### src/rtl/imem_fetch_if.sv
// Fetch-side bundle: instruction-memory port, ID handshake and status shared by
// the fetch controller (master) and its surroundings (slave).
interface imem_fetch_if #(
  parameter int XLEN = 64
);
  logic            fetch_en;
  logic            redirect_valid;
  logic [XLEN-1:0] redirect_pc;
  logic [XLEN-1:0] imem_addr;
  logic [31:0]     imem_rdata;
  logic            id_valid;
  logic            id_ready;
  logic [31:0]     id_instr;
  logic [XLEN-1:0] id_pc;
  logic            fault;
  logic            busy;

  modport master (
    input  fetch_en, redirect_valid, redirect_pc, imem_rdata, id_ready,
    output imem_addr, id_valid, id_instr, id_pc, fault, busy
  );

  modport slave (
    output fetch_en, redirect_valid, redirect_pc, imem_rdata, id_ready,
    input  imem_addr, id_valid, id_instr, id_pc, fault, busy
  );
endinterface

### src/rtl/imem_fetch_ctrl.sv
// Instruction fetch sequencer: owns the PC, reads the combinational IMEM and
// buffers {pc, instr} pairs in a small FIFO toward IF/ID, with redirect and fault handling.
module imem_fetch_ctrl #(
  parameter int              XLEN       = 64,
  parameter logic [XLEN-1:0] RESET_PC   = '0,
  parameter int              IMEM_DEPTH = 64,
  parameter int              FIFO_DEPTH = 2
) (
  input  logic         clk,
  input  logic         rst_n,
  imem_fetch_if.master bus
);

  localparam int              AW       = $clog2(FIFO_DEPTH);
  localparam logic [AW:0]     FULL_CNT = (AW+1)'(FIFO_DEPTH);
  localparam logic [XLEN-3:0] DEPTH_W  = (XLEN-2)'(IMEM_DEPTH);

  typedef enum logic [1:0] {S_IDLE, S_FETCH, S_HALT} state_t;

  state_t          state_q, state_d;
  logic [XLEN-1:0] pc_q, pc_d;
  logic            fault_q, fault_d;
  logic [AW-1:0]   rd_ptr_q, rd_ptr_d;
  logic [AW-1:0]   wr_ptr_q, wr_ptr_d;
  logic [AW:0]     cnt_q, cnt_d;

  logic [XLEN-1:0] pc_mem    [FIFO_DEPTH];
  logic [31:0]     instr_mem [FIFO_DEPTH];

  logic empty, full, push, pop, flush, in_range, redir_misaligned;

  assign empty            = (cnt_q == '0);
  assign full             = (cnt_q == FULL_CNT);
  assign pop              = ~empty & bus.id_ready;
  assign in_range         = (pc_q[XLEN-1:2] < DEPTH_W);
  assign redir_misaligned = (bus.redirect_pc[1:0] != 2'b00);

  // Redirect outranks everything except HALT; an out-of-range PC faults even when the FIFO is full.
  always_comb begin
    state_d = state_q;
    pc_d    = pc_q;
    fault_d = fault_q;
    flush   = 1'b0;
    push    = 1'b0;
    if (state_q != S_HALT && bus.redirect_valid) begin
      flush = 1'b1;
      pc_d  = bus.redirect_pc;
      if (redir_misaligned) begin
        fault_d = 1'b1;
        state_d = S_HALT;
      end else if (state_q == S_FETCH && !bus.fetch_en) begin
        state_d = S_IDLE;
      end
    end else begin
      case (state_q)
        S_IDLE: begin
          if (bus.fetch_en) state_d = S_FETCH;
        end
        S_FETCH: begin
          if (!in_range) begin
            fault_d = 1'b1;
            state_d = S_HALT;
          end else begin
            push = ~full | pop;
            if (push) pc_d = pc_q + XLEN'(4);
            if (!bus.fetch_en) state_d = S_IDLE;
          end
        end
        default: ;
      endcase
    end
  end

  always_comb begin
    rd_ptr_d = rd_ptr_q;
    wr_ptr_d = wr_ptr_q;
    cnt_d    = cnt_q;
    if (flush) begin
      rd_ptr_d = '0;
      wr_ptr_d = '0;
      cnt_d    = '0;
    end else begin
      if (pop)  rd_ptr_d = rd_ptr_q + AW'(1);
      if (push) wr_ptr_d = wr_ptr_q + AW'(1);
      case ({push, pop})
        2'b10:   cnt_d = cnt_q + (AW+1)'(1);
        2'b01:   cnt_d = cnt_q - (AW+1)'(1);
        default: cnt_d = cnt_q;
      endcase
    end
  end

  always_ff @(posedge clk or negedge rst_n) begin
    if (!rst_n) begin
      state_q  <= S_IDLE;
      pc_q     <= RESET_PC;
      fault_q  <= 1'b0;
      rd_ptr_q <= '0;
      wr_ptr_q <= '0;
      cnt_q    <= '0;
    end else begin
      state_q  <= state_d;
      pc_q     <= pc_d;
      fault_q  <= fault_d;
      rd_ptr_q <= rd_ptr_d;
      wr_ptr_q <= wr_ptr_d;
      cnt_q    <= cnt_d;
    end
  end

  // Storage needs no reset: the head is masked while the FIFO is empty.
  always_ff @(posedge clk) begin
    if (push) begin
      pc_mem[wr_ptr_q]    <= pc_q;
      instr_mem[wr_ptr_q] <= bus.imem_rdata;
    end
  end

  assign bus.imem_addr = {2'b00, pc_q[XLEN-1:2]};
  assign bus.id_valid  = ~empty;
  assign bus.id_instr  = empty ? 32'h0 : instr_mem[rd_ptr_q];
  assign bus.id_pc     = empty ? '0 : pc_mem[rd_ptr_q];
  assign bus.fault     = fault_q;
  assign bus.busy      = (state_q == S_FETCH);

endmodule

### src/flat_wrapper.sv
// flat-port wrapper written by rule: the top's interface ports become plain ports
module imem_fetch_ctrl_flat 
#(
  parameter int              XLEN       = 64,
  parameter logic [XLEN-1:0] RESET_PC   = '0,
  parameter int              IMEM_DEPTH = 64,
  parameter int              FIFO_DEPTH = 2
)
  (clk, rst_n, bus_fetch_en, bus_redirect_valid, bus_redirect_pc, bus_imem_rdata, bus_id_ready, bus_imem_addr, bus_id_valid, bus_id_instr, bus_id_pc, bus_fault, bus_busy);
  imem_fetch_if #(.XLEN(XLEN)) bus_i ();
  input  logic clk;
  input  logic rst_n;
  input wire logic [$bits(bus_i.fetch_en)-1:0] bus_fetch_en;
  input wire logic [$bits(bus_i.redirect_valid)-1:0] bus_redirect_valid;
  input wire logic [$bits(bus_i.redirect_pc)-1:0] bus_redirect_pc;
  input wire logic [$bits(bus_i.imem_rdata)-1:0] bus_imem_rdata;
  input wire logic [$bits(bus_i.id_ready)-1:0] bus_id_ready;
  output wire logic [$bits(bus_i.imem_addr)-1:0] bus_imem_addr;
  output wire logic [$bits(bus_i.id_valid)-1:0] bus_id_valid;
  output wire logic [$bits(bus_i.id_instr)-1:0] bus_id_instr;
  output wire logic [$bits(bus_i.id_pc)-1:0] bus_id_pc;
  output wire logic [$bits(bus_i.fault)-1:0] bus_fault;
  output wire logic [$bits(bus_i.busy)-1:0] bus_busy;
  assign bus_i.fetch_en = bus_fetch_en;
  assign bus_i.redirect_valid = bus_redirect_valid;
  assign bus_i.redirect_pc = bus_redirect_pc;
  assign bus_i.imem_rdata = bus_imem_rdata;
  assign bus_i.id_ready = bus_id_ready;
  assign bus_imem_addr = bus_i.imem_addr;
  assign bus_id_valid = bus_i.id_valid;
  assign bus_id_instr = bus_i.id_instr;
  assign bus_id_pc = bus_i.id_pc;
  assign bus_fault = bus_i.fault;
  assign bus_busy = bus_i.busy;
  imem_fetch_ctrl #(.XLEN(XLEN), .RESET_PC(RESET_PC), .IMEM_DEPTH(IMEM_DEPTH), .FIFO_DEPTH(FIFO_DEPTH)) u_core (.clk(clk), .rst_n(rst_n), .bus(bus_i));
endmodule
### config.mk
export PLATFORM = asap7
export DESIGN_NAME = imem_fetch_ctrl_flat
export DESIGN_NICKNAME = d
export VERILOG_FILES = /design/src/rtl/imem_fetch_if.sv /design/src/rtl/imem_fetch_ctrl.sv /design/src/flat_wrapper.sv
export SDC_FILE = /design/constraint.sdc
export NUM_CORES = 1
export LEC_CHECK = 0
export ABC_CLOCK_PERIOD_IN_PS = 350
export BUFFER_PORTS_ARGS = -buffer_cell BUFx2_ASAP7_75t_R
export CAP_MARGIN = 15
export CORE_ASPECT_RATIO = 1.2
export CORE_UTILIZATION = 40
export CORNER = TC
export DETAILED_ROUTE_END_ITERATION = 8
export SYNTH_ARGS = -nofsm -noshare
export SYNTH_HDL_FRONTEND = slang
export SYNTH_SLANG_ARGS = --single-unit
### constraint.sdc
# times in ps, capacitances in fF
create_clock -name clk -period 350 [get_ports clk]
set_input_delay 17.5 -clock clk [delete_from_list [all_inputs] [get_ports clk]]
set_output_delay 17.5 -clock clk [all_outputs]
set_load 5 [all_outputs]
==> flow_summary.ini, run 1 <==
[finish]
layout-drive-gt1-share_pct = 48.9
insertedDiodeCount = 0
layout.cells.non_filler = 2037
fillers = 2062
fin_nets = 1962
syn_to_final_growth_pct = 30.9

[timing]
worst_pin_slew_ps = 141
final.setup_skew_ps = 8.57
drv_slew = 0
clock.fmax_mhz = 2840
setup_viol = 3
finalHoldViolations = 0
worst_slack_ps = -1.61
rsz0062_at_grt = true
slew_headroom_pct = 55.8
holdWs_ps = 3.96
fin_crit_ps = 352
min_period_over_period_pct = 100

[power]
clkPwrFrac_pct = 37.9
swShare_pct = 26.8
power.switching_uw = 481
power_density_nw_per_um2 = 8130
p_seq_share_pct = 47.0
p_int_uw = 1310
ir_drop_uv = 4120
comb_power_share_pct = 15.1
p_leak_uw = 0.219

[yosys]
synthCells = 1265
synth_area_per_cell_sq_um = 0.133
yosys.area.top_type_share_pct = 33.2
synth.distinct_cells = 29
synth_top_flop_cell = DFFHQNx1
yosysSeqAreaShare_pct = 49.2
synth_top_area_cell = DFFHQNx1
yosysMostFrequentCell = DFFHQNx1
mappedNetlistArea_sq_um = 169
yosys_register_bits = 263
synthTopCellsByCount = DFFHQNx1, NOR2x1, INVx1, BUFx2, NAND2x1
synth_area_leaders = DFFHQNx1, DFFASRHQNx1, NOR2x1
yosysWarnings = 1
async_reset_ff_share_pct = 27.0

[critical_path]
crit_required_ps = 333
path_class = reg -> out
r2r_cells = 7
r2r-start = u_core.pc_q[16]
r2r_end = u_core.instr_mem[0][9]
worstSetupEndpointType = output port
rrSetupSlack_ps = 8
startpoint_type = flip-flop
critical_path_arrival_ps = 334
critPathMaxFanout = 130

[min_path]
holdPathStages = 5
whs_endpoint = u_core.pc_q[60]
hp-start = bus_redirect_pc[60]
worstHoldPathType = in -> reg

[detailed_routing]
ant_nets = 0
m2Wirelength_mm = 1.36
route.m4.wl_um = 392
first_iter_violations = 215
drt-vias-per-instance = 6.09
wl_mm = 3.69
vias = 12400
first_pass_iters = 4
drt-wirelength-per-cell_um = 1.81
wl_m3_mm = 1.81
drc = 0

[die]
design.core.area_sq_um = 419
die_w_um = 20.7
rows = 83
die_y_um = 24.5
die_area_sq_um = 508
start_util_pct = 40.3
io_pins = 264

[run_status]
violations = negative setup slack
status = finished with violations

[cts]
numClockSinks = 263
clk_pin_slew_ps = 17
htree_levels = 1
cts_buffers = 16
clock-root-buffer = BUFx8
cts_buffer_depth = 3
cts_tree = built
insertion_delay_ps = 86

[grt]
grt_pass1_vias = 11900
grt_pass1_wl_mm = 5.84
grt_usage_pct = 8.67
grt_max_degree = 131
grt_overflow = 0

[placement]
port-buffer-count = 261
pre_cts_slack_ps = 8.13
hpwl_mm = 2.44
gp_congestion = 0.544
place_inst = 1668

[run]
cap_violations = 0
[cell type report]
type / count / area (sq um) / area share [%]
sequential: 263 / 82.9 / 37.6
multi-input combinational: 683 / 65.6 / 29.7
timing repair buffer: 648 / 49.9 / 22.6
inverter: 176 / 7.70 / 3.49
clock buffer: 22 / 5.79 / 2.62
tap: 166 / 4.84 / 2.19
tie: 73 / 3.19 / 1.45
clock inverter: 6 / 0.831 / 0.376
[registers in the layout, summed over array words and instances (netlist names)]
name,cells
u_core.bus.fault,1
u_core.wr_ptr_q,1
u_core.rd_ptr_q,1
u_core.instr_mem,64
u_core.pc_mem,128
u_core.pc_q,64
u_core.state_q,2
u_core.cnt_q,2
[placed cells by master (no fill, tap or decap), types with 11 or more instances in the layout]
cell type	count
AO21x2	26
AO21x1	101
OA21x2	23
AND5x1	15
BUFx2	596
AND4x1	20
BUFx16f	14
AND2x2	64
NAND2x1	100
NOR2x1	181
OA211x2	102
TIEHIx1	71
BUFx6f	12
DFFHQNx1	192
BUFx3	32
OR3x1	11
INVx1	176
DFFASRHQNx1	71
[routing by layer]
| layer | track usage (%) | share of wire (%) |
|---|---|---|
| M4 | 3.27 | 11 |
| M7 | 0 | 0 |
| M5 | 1.99 | 3.3 |
| M3 | 18.5 | 49 |
| M2 | 18.4 | 37 |
| M6 | 0 | 0 |
[critical path, stage by stage (launching register included)]
cell	delay, ps
DFFASRHQNx1	73
BUFx24	45
NAND2x1	34
OA211x2	30
BUFx2	28
[per-stage QoR]
stage | TNS [ps] | power, uW | util [%] | instance area [sq um]
4_1_cts | 0 | 1800 | 52.4 | 219
5_1_grt | -149 | 1840 | 52.7 | 221
2_1_floorplan | 0 | 1030 | - | 172
3_3_place_gp | 0 | 1070 | 45.0 | 188
6_report | -4.24 | 1790 | 52.7 | 221
3_5_place_dp | 0 | 1070 | 45.0 | 188
[power by group through the flow]
stage               clock [uW]  combinational [uW]  sequential, uW
finish                     680                 271             843
floorplan                    0                 161             866
detailed placement           0                 204             869
global route               713                 283             842
CTS                        691                 266             844
global placement             0                 204             869
[repair_timing]
item | 4_1_cts | 5_1_grt
setup buffers | 0 | 5
hold buffers | 334 | 2
hold endpoints to repair | 205 | 2
endpoints found under the setup margin | 0 | 185
[logic make-up (layout without fill, tap and decap cells)]
group           Yosys count  count (layout)  synth area share (%)
flops                   263             263                  49.2
other cells               2              73                0.0519
simple gates            418             418                  22.3
compound gates          261             261                  15.9
buf+inv                 317             852                  12.2
xor+xnor                  4               4                 0.380
[worst max path at each step]
stage	start	end	slack, ps	cells after the start
finish	u_core.rd_ptr_q	bus_id_pc[36]	-2	4
global route	u_core.rd_ptr_q	bus_id_pc[42]	-10	4
CTS	u_core.pc_q[16]	u_core.pc_mem[0][36]	2	7
detailed placement	u_core.pc_q[16]	u_core.pc_mem[0][38]	8	7
global placement	u_core.pc_q[17]	u_core.pc_mem[0][35]	12	7
floorplan	u_core.pc_q[8]	u_core.pc_mem[0][5]	21	8
No activity file was read; power rests on OpenSTA's default activity.
==> inputs of run 2 (changes only) <==
- CORE_MARGIN: not set -> 1.2
==> run 2 against run 1 <==
Effect of this change:
- the flow now finishes without violations
- largest cell class unchanged
- die area grew 3.6%
- core utilization grew 0.56 points
- register-to-register slack lost 6 ps
- worst hold slack lost 0.30 ps
- clock power grew 3.5%
- cell area shrank 0.15%
- setup slack gained 3.5 ps
- critical endpoint is now u_core.instr_mem[0][5]
- sequential cell count is the same
- via count shrank 0.35%
- global-route usage shrank 0.26 points
==> flow_summary.ini, run 2 (synthesized netlist as in run 1, its figures left out) <==
[finish]
layout_commonest_cell = BUFx2
post-route-cell-area_sq_um = 220
syn_to_final_growth_pct = 30.7
final_cell_mix = BUFx2, DFFHQNx1, NOR2x1
layout-drive-gt1-share_pct = 48.4
largest_register_ffs = 128
fin_nets = 1957
layout.cells.non_filler = 2030
top_register = u_core.pc_mem
largest_registers = u_core.pc_mem: 128 flops, u_core.instr_mem: 64 flops, u_core.pc_q: 64 flops
final_util_pct = 53.3
insertedDiodeCount = 0

[timing]
fin_crit_ps = 348
slew_headroom_pct = 47.9
worst_slack_ps = 1.91
final.setup_skew_ps = 9.29
rsz0062_at_grt = true
min_period_over_period_pct = 99.5
clock.fmax_mhz = 2870
finalHoldViolations = 0
setup_viol = 0
worst_pin_slew_ps = 167
drv_slew = 0

[placement]
place_inst = 1668
placed_area_sq_um = 188
hpwl_mm = 2.52
pre_cts_slack_ps = 6.80
port-buffer-count = 261
gp_congestion = 0.539

[die]
die_y_um = 24.9
rows = 82
io_pins = 264
die_area_sq_um = 526
start_util_pct = 40.8
design.core.area_sq_um = 414
die_w_um = 21.1

[min_path]
worstHoldPathType = in -> reg

[critical_path]
critPathMaxFanout = 28
crit_required_ps = 426
critical_path_arrival_ps = 424
path_class = reg -> reg
startpoint_type = flip-flop
worstSetupEndpointType = flip-flop

[cts]
htree_levels = 1
clock-root-buffer = BUFx8
cts_buffers = 16
cts_buffer_depth = 3
cts_tree = built
clk_pin_slew_ps = 20
numClockSinks = 263
insertion_delay_ps = 86

[detailed_routing]
first_pass_iters = 4
drc = 0
highest_layer = M5
drt-vias-per-instance = 6.09
vias = 12400
first_iter_violations = 233
wl_mm = 3.76
m2Wirelength_mm = 1.41
ant_nets = 0
drt-wirelength-per-cell_um = 1.85
wl_m3_mm = 1.83
route.m4.wl_um = 403

[run]
cap_violations = 0

[grt]
grt_overflow = 0
grt_max_degree = 72
grt_usage_pct = 8.40
grt_pass1_vias = 11700
grt_pass1_wl_mm = 5.90

[run_status]
status = complete, no violations

[power]
ir_drop_uv = 4180
total_power_uw = 1820
power_density_nw_per_um2 = 8260
p_leak_uw = 0.218
-- run 2: per-stage QoR --
step	setup TNS (ps)	hold slack [ps]
6_report	0	3.66
5_1_grt	-23.4	-0.0765
4_1_cts	0	0.124
3_5_place_dp	0	42.3
3_3_place_gp	0	42.0
2_1_floorplan	0	-3.66
-- run 2: worst max-delay path, stage by stage, from the launching register on --
cell and delay (ps):
DFFASRHQNx1 65, AND4x1 33, AND5x1 41, AND4x2 49, AND5x2 56, BUFx10 37
NOR2x1 16, AO21x2 26
-- run 2: worst paths after layout --
path | startpoint | endpoint | slack, ps | cells past startpoint
worst max-delay path | u_core.pc_q[35] | u_core.instr_mem[0][5] | 2 | 7
worst min-delay path | bus_redirect_pc[7] | u_core.pc_q[7] | 4 | 5
worst max register to register | u_core.pc_q[35] | u_core.instr_mem[0][5] | 2 | 7
worst min register to register | u_core.pc_mem[1][21] | u_core.pc_mem[1][21] | 54 | 1
max in group asynchronous | rst_n | u_core.pc_q[22] | 282 | 6
min in group asynchronous | rst_n | u_core.pc_q[43] | 10 | 6
-- run 2: report_power, final --
part	internal [uW]	leakage [uW]	switching (uW)	total (uW)
Sequential	828	0.0517	14.4	842
Combinational	131	0.156	142	273
Clock	378	0.0102	327	704
-- run 2: cell type report --
type | instances | area [sq um]
tie | 73 | 3.19
sequential | 263 | 82.9
multi-input combinational | 683 | 65.2
fill | 1979 | 193
clock buffer | 23 | 6.14
timing repair buffer | 643 | 49.5
inverter | 176 | 7.70
clock inverter | 5 | 0.977
tap | 164 | 4.78
-- run 2: metal layers --
metal  global-route usage (%)  up-vias
M1                          -     5073
M2                       18.1     6460
M3                       17.6      692
M4                       3.35      131
M5                       1.90        0
M6                          0        0
M7                          0        -
-- run 2: what timing repair did --
action / CTS / global route
setup buffers: 2 / 1
hold buffers: 323 / 8
endpoints found under the setup margin: 88 / 154
endpoints found under the hold margin: 204 / 12
